`src/rtl/led_frame_sequencer.sv`:
```
// Bit-plane frame sequencer feeding the 8-lane LED serializer (optional LED_SEQ_AUTO_REPEAT_EN: continuous refresh).
// Latency: frame_start sampled to first led_data byte is 2 cycles; each byte is held BIT_CYCLES, then RESET_CYCLES of latch.
// Backpressure: none; frame_start is honoured only in IDLE and is dropped (not queued) at any other time.
module led_frame_sequencer #(
    parameter int NUM_LEDS     = 64,
    parameter int BIT_CYCLES   = 24,
    parameter int RESET_CYCLES = 2000,
    parameter int ADDR_W       = 11
) (
    input  logic              sr_clk,
    input  logic              ar,
    input  logic              frame_start,
    output logic              mem_rd,
    output logic [ADDR_W-1:0] mem_addr,
    input  logic [7:0]        mem_data,
    output logic [7:0]        led_data,
    output logic              led_reset,
    output logic              sym_start,
    output logic              busy,
    output logic              frame_done
);

    localparam int TOTAL_BITS = NUM_LEDS * 24;
    localparam int BC_W       = $clog2(BIT_CYCLES);
    localparam int LAT_W      = (RESET_CYCLES > 1) ? $clog2(RESET_CYCLES) : 1;

    localparam logic [BC_W-1:0]   BIT_LAST   = BC_W'(BIT_CYCLES - 1);
    localparam logic [LAT_W-1:0]  LAT_LAST   = LAT_W'(RESET_CYCLES - 1);
    localparam logic [ADDR_W-1:0] IDX_LAST   = ADDR_W'(TOTAL_BITS - 1);
    localparam logic [ADDR_W-1:0] IDX_PENULT = ADDR_W'(TOTAL_BITS - 2);

    typedef enum logic [1:0] {
        IDLE,
        FETCH,
        SHOW,
        LATCH
    } state_t;

    state_t            state_q, state_d;
    logic              mem_rd_q, mem_rd_d;
    logic [ADDR_W-1:0] mem_addr_q, mem_addr_d;
    logic [7:0]        led_data_q, led_data_d;
    logic              led_reset_q, led_reset_d;
    logic              sym_start_q, sym_start_d;
    logic              busy_q, busy_d;
    logic              frame_done_q, frame_done_d;
    logic [BC_W-1:0]   bit_cnt_q, bit_cnt_d;
    logic [ADDR_W-1:0] bit_idx_q, bit_idx_d;
    logic [LAT_W-1:0]  lat_cnt_q, lat_cnt_d;
    logic [7:0]        next_byte_q, next_byte_d;
    logic              rd_dly_q, rd_dly_d;

    always_comb begin
        state_d      = state_q;
        mem_rd_d     = 1'b0;
        mem_addr_d   = mem_addr_q;
        led_data_d   = led_data_q;
        led_reset_d  = led_reset_q;
        sym_start_d  = 1'b0;
        busy_d       = busy_q;
        frame_done_d = 1'b0;
        bit_cnt_d    = bit_cnt_q;
        bit_idx_d    = bit_idx_q;
        lat_cnt_d    = lat_cnt_q;
        // rd_dly_q marks the cycle the RAM output holds the byte just read
        rd_dly_d     = mem_rd_q;
        next_byte_d  = rd_dly_q ? mem_data : next_byte_q;

        case (state_q)
            IDLE: begin
                led_reset_d = 1'b1;
                led_data_d  = 8'h00;
                busy_d      = 1'b0;
                if (frame_start) begin
                    state_d    = FETCH;
                    mem_rd_d   = 1'b1;
                    mem_addr_d = '0;
                    busy_d     = 1'b1;
                end
            end

            FETCH: begin
                // First FETCH cycle is the RAM latency; byte 0 is on mem_data in the second.
                if (!mem_rd_q) begin
                    state_d     = SHOW;
                    led_data_d  = mem_data;
                    sym_start_d = 1'b1;
                    led_reset_d = 1'b0;
                    bit_cnt_d   = '0;
                    bit_idx_d   = '0;
                    mem_rd_d    = 1'b1;
                    mem_addr_d  = ADDR_W'(1);
                end
            end

            SHOW: begin
                if (bit_cnt_q == BIT_LAST) begin
                    bit_cnt_d = '0;
                    if (bit_idx_q == IDX_LAST) begin
                        state_d     = LATCH;
                        led_data_d  = 8'h00;
                        led_reset_d = 1'b1;
                        lat_cnt_d   = '0;
                    end else begin
                        led_data_d  = next_byte_q;
                        sym_start_d = 1'b1;
                        bit_idx_d   = bit_idx_q + ADDR_W'(1);
                        // The final byte was already prefetched when entering the penultimate bit.
                        if (bit_idx_q != IDX_PENULT) begin
                            mem_rd_d   = 1'b1;
                            mem_addr_d = mem_addr_q + ADDR_W'(1);
                        end
                    end
                end else begin
                    bit_cnt_d = bit_cnt_q + BC_W'(1);
                end
            end

            LATCH: begin
                led_data_d  = 8'h00;
                led_reset_d = 1'b1;
                if (lat_cnt_q == LAT_LAST) begin
                    frame_done_d = 1'b1;
`ifdef LED_SEQ_AUTO_REPEAT_EN
                    state_d    = FETCH;
                    mem_rd_d   = 1'b1;
                    mem_addr_d = '0;
`else
                    state_d    = IDLE;
                    busy_d     = 1'b0;
`endif
                end else begin
                    lat_cnt_d = lat_cnt_q + LAT_W'(1);
                end
            end

            default: begin
                state_d = IDLE;
            end
        endcase
    end

    always_ff @(posedge sr_clk or negedge ar) begin
        if (!ar) begin
            state_q      <= IDLE;
            mem_rd_q     <= 1'b0;
            mem_addr_q   <= '0;
            led_data_q   <= 8'h00;
            led_reset_q  <= 1'b1;
            sym_start_q  <= 1'b0;
            busy_q       <= 1'b0;
            frame_done_q <= 1'b0;
            bit_cnt_q    <= '0;
            bit_idx_q    <= '0;
            lat_cnt_q    <= '0;
            next_byte_q  <= 8'h00;
            rd_dly_q     <= 1'b0;
        end else begin
            state_q      <= state_d;
            mem_rd_q     <= mem_rd_d;
            mem_addr_q   <= mem_addr_d;
            led_data_q   <= led_data_d;
            led_reset_q  <= led_reset_d;
            sym_start_q  <= sym_start_d;
            busy_q       <= busy_d;
            frame_done_q <= frame_done_d;
            bit_cnt_q    <= bit_cnt_d;
            bit_idx_q    <= bit_idx_d;
            lat_cnt_q    <= lat_cnt_d;
            next_byte_q  <= next_byte_d;
            rd_dly_q     <= rd_dly_d;
        end
    end

    assign mem_rd     = mem_rd_q;
    assign mem_addr   = mem_addr_q;
    assign led_data   = led_data_q;
    assign led_reset  = led_reset_q;
    assign sym_start  = sym_start_q;
    assign busy       = busy_q;
    assign frame_done = frame_done_q;

endmodule

```
`config.mk`:
```
export PLATFORM = asap7
export DESIGN_NAME = led_frame_sequencer
export DESIGN_NICKNAME = d
export VERILOG_FILES = /design/src/rtl/led_frame_sequencer.sv
export SDC_FILE = /design/constraint.sdc
export NUM_CORES = 1
export LEC_CHECK = 0
export ABC_AREA = 1
export BUFFER_PORTS_ARGS = -buffer_cell BUFx2_ASAP7_75t_R
export CAP_MARGIN = 5
export CORE_ASPECT_RATIO = 0.7
export CORE_MARGIN = 1
export CORE_UTILIZATION = 45
export CORNER = WC
export CTS_CLUSTER_SIZE = 40
export DETAILED_ROUTE_END_ITERATION = 6
export PLACE_DENSITY = 0.65
export SLEW_MARGIN = 20
export SYNTH_ARGS = -nofsm -noshare
export SYNTH_HDL_FRONTEND = slang
export SYNTH_SLANG_ARGS = --single-unit
```
`constraint.sdc`:
```
# times in ps, capacitances in fF
create_clock -name sr_clk -period 854 [get_ports sr_clk]
set_input_delay 42.7 -clock sr_clk [delete_from_list [all_inputs] [get_ports sr_clk]]
set_output_delay 42.7 -clock sr_clk [all_outputs]
set_load 5 [all_outputs]
```
# Word level (Yosys, flattened, before mapping)
# Index checks and enable logic that the tools add are counted.
# Widths: inputs -> output; s select.
word_totals:
  rom_bits: 0
  latch_bits: 0
  ff_bits: 62
  memories: 0
  ram_bits: 0
  inputBits: 11
  output_inout_bits: 24
op_classes:
  reduce_logical: 14
  shift: 0
  addsub: 4
  bitwise: 0
  n_mul: 0
  n_lt_le_gt_ge: 0
  eq_ne: 15
  n_mux: 44
  div_mod_pow: 0
ops:
  columns: ["cell", "count"]
  rows:
  - ["$mux 11", 11]
  - ["$pmux 11 s2", 2]
  - ["$add 11x1->11 const B", 3]
  - ["$pmux 11 s3", 1]
  - ["$mux 8", 3]
  - ["$pmux 8 s3", 1]
  - ["$eq 11x11->1 const B", 2]
  - ["$ne 2x2->1 const B", 8]
  - ["$mux 1", 13]
  - ["$ne 11x11->1 const B", 1]
  - ["$mux 2", 5]
  - ["$mux 5", 2]
  - ["$pmux 5 s2", 1]
  - ["$pmux 2 s4", 1]
  - ["$reduce_and 4->1", 2]
  - ["$pmux 1 s3", 2]
  - ["$reduce_and 2->1", 3]
  - ["$reduce_and 6->1", 1]
  - ["$reduce_bool 2->1", 3]
  - ["$add 5x1->5 const B", 1]
  - ["$eq 5x5->1 const B", 1]
  - ["$reduce_and 5->1", 1]
  - ["$eq 2x2->1 const B", 2]
  - ["$pmux 1 s2", 2]
  - ["5 further kinds", 5]

# Logic depth before layout (Yosys ltp)
# Gate-level depths: netlist of run 1.
logic_depth:
  word_depth: 5
  ltp_mapped: 9
  depth_no_buf: 8

# Least setup slack after synthesis of run 1
# No wires, ideal clock.
synth_timing:
  path_kind: "flip-flop to flip-flop"
  from: "register bit_idx_q[1]"
  to: "register bit_idx_q[6]"
  setup_slack_ps: 406.2
  path_buffers: 1
  path_stages_with_launch: 9
  required_ps: 817.2
  arrival_time_ps: 411.0
  cell_sequence: "DFFASRHQNx1 -> NOR2x2 -> NAND2x2 -> NOR2x2 -> AOI21x1 -> OAI21x1 -> BUFx12f -> NAND2x2 -> OAI21x1"
synth_between:
  elab_chain_cells: 4
  elab_cells_between_ends: 7
synth_lines:
  columns: ["element", "line", "source"]
  rows:
  - ["from (decl)", "48", "logic [ADDR_W-1:0] bit_idx_q, bit_idx_d;"]
  - ["from (signal assigned)", "168", "bit_idx_q <= bit_idx_d;"]
  - ["$add 11x1->11", "107", "bit_idx_d = bit_idx_q + ADDR_W'(1);"]
  - ["$mux 11", "99", "if (bit_idx_q == IDX_LAST) begin"]
  - ["$mux 11", "97", "if (bit_cnt_q == BIT_LAST) begin"]
  - ["$pmux 11 s2", "69", "case (state_q)"]
# Parallel ways exist; a longest one is shown, timed or not. The select of a mux whose other input is x is not followed.
# A chain may end at the register's enable or synchronous reset.

# Worst setup path in the final report of run 1
layout_timing:
  from: "register state_q[1]"
  to: "register bit_idx_q[4]"
layout_between:
  elab_chain_cells: 3
  elab_cells_between_ends: 8
layout_lines:
  columns: ["element", "line", "source"]
  rows:
  - ["from (decl)", "39", "state_t state_q, state_d;"]
  - ["from (signal assigned)", "159", "state_q <= state_d;"]
  - ["$eq 2x2->1 / $eq 2x1->1 (equally long branches)", "69", null]
  - ["$ne 2x2->1 (no line) / $reduce_bool 2->1 (equally long branches)", null, null]
  - ["$reduce_and 4->1 (no line)", null, null]
# Parallel ways exist; a longest one is shown, timed or not.

==> results of run 1 <==
==> layer usage <==
layer | GRT usage [%] | share of wire, % | vias to the layer above
M1 | - | - | 1556
M2 | 18.6 | 44 | 2225
M3 | 12.8 | 45 | 171
M4 | 2.74 | 9.1 | 30
M5 | 1.49 | 1.8 | 0
M6 | 0 | 0 | 0
M7 | 0 | 0 | -
==> worst paths after layout <==
| check | end | slack, ps | depth (start not counted) |
|---|---|---|---|
| worst max-delay path | bit_idx_q[4] | 202 | 8 |
| worst min-delay path | led_data[6] | 3 | 4 |
| worst max register to register | bit_idx_q[4] | 202 | 8 |
| worst min register to register | led_data[1] | 84 | 1 |
| max in group asynchronous | led_reset | 719 | 3 |
| min in group asynchronous | bit_idx_q[10] | 36 | 3 |
==> final cells by class <==
cell class	instances	area, um^2
clock inverter	5	0.481
tie	62	2.71
timing repair buffer	48	3.51
clock buffer	11	1.33
inverter	78	3.54
fill	690	61.5
tap	70	2.04
multi-input combinational	288	30.5
sequential	62	23.5
==> state kept, by name, indices dropped and copies added, names as in the netlist <==
| register | cells |
|---|---|
| bit_cnt_q | 5 |
| bit_idx_q | 11 |
| busy | 1 |
| frame_done | 1 |
| lat_cnt_q | 11 |
| led_data | 8 |
| led_reset | 1 |
| mem_addr | 11 |
| mem_rd | 1 |
| next_byte_q | 8 |
| rd_dly_q | 1 |
| state_q | 2 |
| sym_start | 1 |
==> cells by family (layout without fill, tap and decap cells) <==
| kind of cell | after synthesis | in the layout | share of synthesized area (%) |
|---|---|---|---|
| simple gates | 162 | 162 | 27.2 |
| compound gates | 120 | 120 | 22.6 |
| buf+inv | 94 | 142 | 8.83 |
| flops | 62 | 62 | 39.6 |
| xor+xnor | 6 | 6 | 1.62 |
| other cells | 1 | 62 | 0.0738 |
==> worst max-delay path: stages (launching register included) <==
cell and delay (ps):
DFFASRHQNx1 155, INVx2 52, NOR2x1 107, NOR2x1 67, NOR2x2 34, OAI21x1 79
BUFx2 89, NAND2x1 34, OAI21x1 20
==> Yosys cell counts, drive strengths merged <==
master	number	share of area [%]
OR3	7	1.0
OR4	1	0.17
OR2	3	0.44
NAND3	16	4.3
INV	78	6.0
TIEHI	1	0.074
AND3	7	1.0
AOI21	21	4.1
AND2	7	1.0
OA21	10	1.7
XOR2	6	1.6
NAND2	71	11
AO22	1	0.22
NOR2	47	7.5
NOR3	3	0.81
AO21	25	3.7
OAI21	53	10
DFFASRHQN	62	40
AOI22	9	2.2
BUF	16	2.9
AO32	1	0.20
==> repair_timing <==
item / CTS / global route
endpoints found under the hold margin: 49 / 0
hold buffers: 10 / 0
setup endpoints to repair: 0 / 0
==> metrics by stage <==
step	cell area, um^2	hold slack, ps	util (%)	power [mW]
after floorplan	62.0	-0.142	-	0.249
after global placement	65.1	77.4	50.4	0.262
after detailed placement	65.1	77.2	50.4	0.264
after CTS	67.6	3.81	52.4	0.316
after global routing	67.6	0.222	52.4	0.328
final	67.6	2.90	52.4	0.314
==> power groups by stage <==
stage / registers, mW / logic (mW) / clock network, mW
after floorplan: 0.0923 / 0.157 / 0
final: 0.0992 / 0.163 / 0.0522
after global routing: 0.101 / 0.172 / 0.0553
after detailed placement: 0.101 / 0.163 / 0
after global placement: 0.100 / 0.161 / 0
after CTS: 0.0994 / 0.164 / 0.0531
==> run summary, run 1 <==
max-cap viol count = 0
WL M2 = 452 um
Core Box Area = 129 um^2
Placed Cells = 598
Max H-tree Level = 3
die height = 11.6 um
Routed WL = 1030 um
worst setup path start = state_q[1]
final worst slack = 202 ps
TritonRoute pass-1 iters = 2
most common cell after layout, fill and taps aside = INVx1
cts bufs inserted = 9
crit-path max FO = 12
Setup CP Type = flip-flop to flip-flop
TritonCTS Sinks = 62
DRC viols = 0
M3 WL post-DR = 465 um
sequential area share after synthesis = 39.6%
HP Class = input pin to flip-flop
Post-CTS Resized = 0
Sw Pwr = 157 uW
average cell area after synthesis = 0.133 um^2
Clk pwr share = 16.6%
fmax = 1530 MHz
DR WL/cell = 1.65 um
Distinct cells, synth = 30
Die X = 15.7 um
Cell Area, Synth = 59.3 um^2
yosys synthesis warning count = 1
share of layout cells above drive strength 1 = 19.0%
status = finished, final reports clean
HP Start = mem_data[6]
# rows = 35
Sw Share = 49.8%
Synth-to-Final Area Change = 14.1%
PortBufs = 34
routability cong. = 0.573
M4 WL = 94 um
num ports = 35
n_diodes = 0
hpwl dp = 750 um
RSZ-0062 raised after global routing = no
Final setup viols = 0
vias in the first global route = 3703
Tmin final = 652 ps
Worst setup EP type = flip-flop
Critical Path AT = 737 ps
clock skew = 7.12 ps
Post-Place Setup Slack = 207 ps
Max VDD drop = 0.00165 V
root buf cell = BUFx4
largest net degree at the start of global routing = 34
Setup crit start kind = flip-flop
nets = 560
setup TNS = 0 ps
GRT Total Usage = 7.23%
post-route antenna net violation count = 0
Initial Utilization = 45.9%
Cell Count, Final, Fillers Out = 624
Cell Pwr Density = 4650 nW/um^2
Internal Pwr Total = 157 uW
Hold Vio Cnt, Final = 0
CP required = 938 ps
worst skew pair latency = 93 ps
die area = 182 um^2
Tcrit/Tclk final = 76.4%
synthesized instance count = 445
sequential share of power = 31.6%
first-pass GRT wire length = 1720 um
worst slew pin tran = 223 ps
Comb power frac = 51.9%
commonest cells after routing, fill and taps aside = INVx1, NAND2x1, DFFASRHQNx1, TIEHIx1, OAI21x1
Post-CTS Setup Bufs = 0
CTS Buffer Depth = 2
Vias/cell = 6.38
Reg clk slew, reported paths = 36 ps
leak pwr = 634 nW
max-slew violations = 0
GR Overflow Total = 0
CTS tree = built
worst r2r src = state_q[1]
Yosys reg bits = 62
Slew headroom = 30.3%
Vias = 3982
DRT iter0 DRCs = 64
Note: power is estimated with default switching activity, not from simulation.
==> inputs of run 2 (changes only) <==
--- a/config.mk
+++ b/config.mk
@@ -14,7 +14,7 @@
 export CORNER = WC
 export CTS_CLUSTER_SIZE = 40
 export DETAILED_ROUTE_END_ITERATION = 6
-export PLACE_DENSITY = 0.65
+export PLACE_DENSITY = 0.67
 export SLEW_MARGIN = 20
 export SYNTH_ARGS = -nofsm -noshare
 export SYNTH_HDL_FRONTEND = slang
==> constraint.sdc (replaced) <==
# times in ps, capacitances in fF
create_clock -name sr_clk -period 540 [get_ports sr_clk]
set_input_delay 27 -clock sr_clk [delete_from_list [all_inputs] [get_ports sr_clk]]
set_output_delay 27 -clock sr_clk [all_outputs]
set_load 5 [all_outputs]
==> run summary, run 2 (synthesized netlist as in run 1, its figures left out) <==
Worst setup EP type = flip-flop
DR WL/cell = 1.63 um
max-cap viol count = 0
nets = 579
crit-path max cell delay = 127 ps
Setup CP Type = flip-flop to flip-flop
WL M2 = 445 um
vias in the first global route = 3782
DRC viols = 0
Die X = 15.7 um
TritonRoute pass-1 iters = 4
num ports = 35
Routed WL = 1050 um
Max VDD drop = 0.00257 V
Tmin final = 501 ps
TritonCTS Sinks = 62
cts bufs inserted = 9
Final setup viols = 0
root buf cell = BUFx4
routability cong. = 0.554
DRT iter0 DRCs = 75
M4 WL = 81 um
setup TNS = 0 ps
status = finished, final reports clean
Vias = 4052
CTS Hold Bufs = 21
Synth-to-Final Area Change = 16.1%
CTS Buffer Depth = 2
GR Overflow Total = 0
worst slew pin tran = 218 ps
placed cell area = 65.8 um^2
crit-path max FO = 15
worst skew pair latency = 93 ps
Setup crit start kind = flip-flop
PortBufs = 34
hpwl dp = 768 um
leak pwr = 651 nW
largest net degree at the start of global routing = 28
post-route antenna net violation count = 0
worst-path cell chain = NOR2x2, NAND2x2, NOR2x2, AOI21x1, OAI21x1, BUFx3, NAND2x1, OAI21x1
HP Class = input pin to async pin
# rows = 35
most common cell after layout, fill and taps aside = INVx1
WHS = 11.5 ps
Slew headroom = 32.0%
Cell Count, Final, Fillers Out = 643
GRT Total Usage = 7.40%
Cell Pwr Density = 7180 nW/um^2
Core Box Area = 129 um^2
Reg clk slew, reported paths = 35 ps
n_diodes = 0
first-pass GRT wire length = 1770 um
max-slew violations = 0
CTS tree = built
commonest cells after routing, fill and taps aside = INVx1, NAND2x1, BUFx2
Post-CTS Resized = 0
reg-to-reg setup timing slack = 39 ps
Fillers = 722
CP max-delay cell = DFFASRHQNx1
CP required = 599 ps
die height = 11.6 um
Placed Cells = 606
die area = 182 um^2
Post-CTS Setup Bufs = 0
RSZ-0062 raised after global routing = no
Critical Path AT = 559 ps
total power = 495 uW
share of layout cells above drive strength 1 = 21.6%
clock skew = 6.42 ps
M3 WL post-DR = 490 um
Tcrit/Tclk final = 92.7%
fmax = 2000 MHz
Hold Vio Cnt, Final = 0
Vias/cell = 6.30
Initial Utilization = 45.9%
Max H-tree Level = 3
fin area = 68.9 um^2
## run 2: cell count changes in the layout (fill, tap and decap cells not counted), sizes merged
cell / before / now
INV: 83 / 85
BUF: 59 / 76
## run 2: area by class of cell
type | count | area, um^2 | share of cell area, %
tap | 70 | 2.04 | 2.96
timing repair buffer | 67 | 5.03 | 7.30
inverter | 78 | 3.54 | 5.15
sequential | 62 | 23.5 | 34.1
multi-input combinational | 288 | 30.5 | 44.3
clock inverter | 7 | 0.598 | 0.868
clock buffer | 9 | 0.919 | 1.33
tie | 62 | 2.71 | 3.94
## run 2: through the flow
step / setup WS [ps] / utilization, %
final: 39.4 / 53.3
after global routing: 20.6 / 53.3
after CTS: 38.6 / 53.3
after detailed placement: 43.5 / 51.0
after global placement: 54.7 / 51.0
after floorplan: 92.2 / -
## run 2: worst paths after layout
check,start,end,cells after the start
worst max-delay path,bit_idx_q[1],bit_idx_q[5],8
worst min-delay path,ar,next_byte_q[0],4
worst max register to register,bit_idx_q[1],bit_idx_q[5],8
worst min register to register,led_data[1],led_data[1],1
max in group asynchronous,ar,lat_cnt_q[9],5
min in group sr_clk,mem_data[3],led_data[3],5
## run 2: metal layers
metal,track usage [%],part of all wire [%],vias to the layer above
M1,-,-,1594
M2,18.3,42,2252
M3,13.6,47,175
M4,2.35,7.7,31
M5,2.17,2.9,0
M6,0,0,0
M7,0,0,-
## run 2: power breakdown
part | leakage [nW] | total [mW] | switching (mW) | internal (mW)
combinational | 495 | 0.269 | 0.178 | 0.0902
clock | 24.4 | 0.0719 | 0.0433 | 0.0287
sequential | 131 | 0.154 | 0.0287 | 0.125
total | 651 | 0.495 | 0.250 | 0.244
## run 2: worst max-delay path, delay by kind of cell (launching register included)
kind | cells | cell delay (ps)
AOI/OAI and AO/OA | 3 | 114
buffers and inverters | 1 | 83
DFF | 1 | 127
and+or+nand+nor | 4 | 136
==> inputs of run 3 (changes only) <==
--- a/config.mk
+++ b/config.mk
@@ -10,11 +10,11 @@
 export CAP_MARGIN = 5
 export CORE_ASPECT_RATIO = 0.7
 export CORE_MARGIN = 1
-export CORE_UTILIZATION = 45
+export CORE_UTILIZATION = 53
 export CORNER = WC
 export CTS_CLUSTER_SIZE = 40
 export DETAILED_ROUTE_END_ITERATION = 6
-export PLACE_DENSITY = 0.67
+export PLACE_DENSITY = 0.76
 export SLEW_MARGIN = 20
 export SYNTH_ARGS = -nofsm -noshare
 export SYNTH_HDL_FRONTEND = slang
==> run summary, run 3 (synthesized netlist as in run 1, its figures left out) <==
status = finished, final reports clean
Comb power frac = 53.9%
worst skew pair latency = 91 ps
crit-path max cell delay = 125 ps
Tmin final = 501 ps
worst r2r src = bit_idx_q[1]
Vias = 4036
Register Area = 23.5 um^2
Final setup viols = 0
commonest cells after routing, fill and taps aside = INVx1, NAND2x1, DFFASRHQNx1, TIEHIx1, BUFx2
Internal Pwr Total = 248 uW
Max H-tree Level = 3
WL M2 = 429 um
fmax = 2000 MHz
Routed WL = 1010 um
total power = 499 uW
PortBufs = 34
crit-path max FO = 14
Post-CTS Setup Bufs = 0
setup TNS = 0 ps
multi-input combinational cell area = 30.5 um^2
GR Overflow Total = 0
leak pwr = 651 nW
Die X = 14.6 um
DRT iter0 DRCs = 86
Hold Vio Cnt, Final = 0
M3 WL post-DR = 476 um
share of layout cells above drive strength 1 = 21.5%
worst setup path start = bit_idx_q[1]
CTS Buffer Depth = 2
hpwl dp = 743 um
sequential share of power = 30.6%
Core Box Area = 109 um^2
Fillers = 571
Worst setup EP type = flip-flop
Setup crit start kind = flip-flop
M4 WL = 82 um
most common cell after layout, fill and taps aside = INVx1
Post-CTS Resized = 0
max-cap viol count = 0
n_diodes = 0
Crit path depth = 8
die height = 10.8 um
Clk pwr share = 15.5%
cts bufs inserted = 9
worst-path cell chain = NOR2x2, NAND2x2, NOR2x2, AOI21x1, OAI21x1, BUFx3, NAND2x1, OAI21x1
Synth-to-Final Area Change = 15.9%
Reg clk slew, reported paths = 34 ps
nets = 578
num ports = 35
Critical Path AT = 558 ps
max-slew violations = 0
clock skew = 7.47 ps
CTS tree = built
GRT Total Usage = 8.31%
CP max-delay cell = DFFASRHQNx1
CP bufs+invs = 1
Max VDD drop = 0.00256 V
die area = 159 um^2
RSZ-0062 raised after global routing = no
Tcrit/Tclk final = 92.8%
Setup CP Type = flip-flop to flip-flop
vias in the first global route = 3824
RR Endpoint = bit_idx_q[4]
Reg2Reg Depth = 8
first-pass GRT wire length = 1750 um
post-route antenna net violation count = 0
CP required = 597 ps
routability cong. = 0.556
DR WL/cell = 1.59 um
DRC viols = 0
worst setup path endpoint = bit_idx_q[4]
root buf cell = BUFx4
CP delay by family, top = simple AND/OR/NAND/NOR gates
Initial Utilization = 54.5%
WHS = 7.57 ps
HP Class = input pin to async pin
Vias/cell = 6.35
TritonRoute pass-1 iters = 3
largest net degree at the start of global routing = 30
worst slew pin tran = 213 ps
Slew headroom = 33.4%
Sw Share = 50.1%
Sw Pwr = 250 uW
TritonCTS Sinks = 62
Cell Pwr Density = 7260 nW/um^2
reg-to-reg setup timing slack = 39 ps
# rows = 32
==> run 3: metal layers <==
metal	up-vias	track usage (%)	share of wire [%]
M1	1592	-	-
M2	2225	20.8	42
M3	193	15.3	47
M4	26	2.53	8.1
M5	0	2.29	2.4
M6	0	0	0
M7	-	0	0
==> run 3: metrics by stage <==
step | worst slack (ps) | instance area (um^2) | util, % | std cells
finish | 39.0 | 68.7 | 63.2 | 636
global route | 17.9 | 68.7 | 63.2 | 636
detailed placement | 43.9 | 65.5 | 60.3 | 599
global placement | 52.7 | 65.5 | 60.3 | 599
CTS | 40.8 | 68.7 | 63.2 | 636
floorplan | 92.2 | 62.0 | - | 506
==> run 3: layout make-up <==
class / count / share of cell area, %
tap: 64 / 2.72
clock buffer: 10 / 1.63
clock inverter: 6 / 0.785
multi-input combinational: 288 / 44.4
tie: 62 / 3.95
timing repair buffer: 66 / 7.13
inverter: 78 / 5.16
sequential: 62 / 34.2
==> run 3: tightest hold or removal path, stage by stage <==
cell and delay, ps:
BUFx2 19, BUFx2 22, BUFx2 23, BUFx3 52
==> run 3: power by group through the flow <==
stage / logic [mW] / clock network [mW] / registers [mW]
floorplan: 0.248 / 0 / 0.146
global placement: 0.263 / 0 / 0.154
detailed placement: 0.267 / 0 / 0.155
CTS: 0.270 / 0.0787 / 0.153
global route: 0.283 / 0.0821 / 0.155
finish: 0.269 / 0.0774 / 0.153
==> run 3: how the worst min path moves through the flow <==
stage                           to        start  slack [ps]  cells past startpoint
floorplan                led_reset           ar         -16                      0
global placement       led_data[5]  mem_data[5]          67                      3
detailed placement     led_data[4]  mem_data[4]          67                      3
CTS                 next_byte_q[0]           ar           6                      4
global route        next_byte_q[0]           ar           7                      4
finish              next_byte_q[0]           ar           8                      4
==> run 3: repair_timing <==
| action | 4_1_cts | 5_1_grt |
|---|---|---|
| setup endpoints to repair | 0 | 0 |
| hold buffers | 21 | 0 |
| hold endpoints to repair | 63 | 0 |
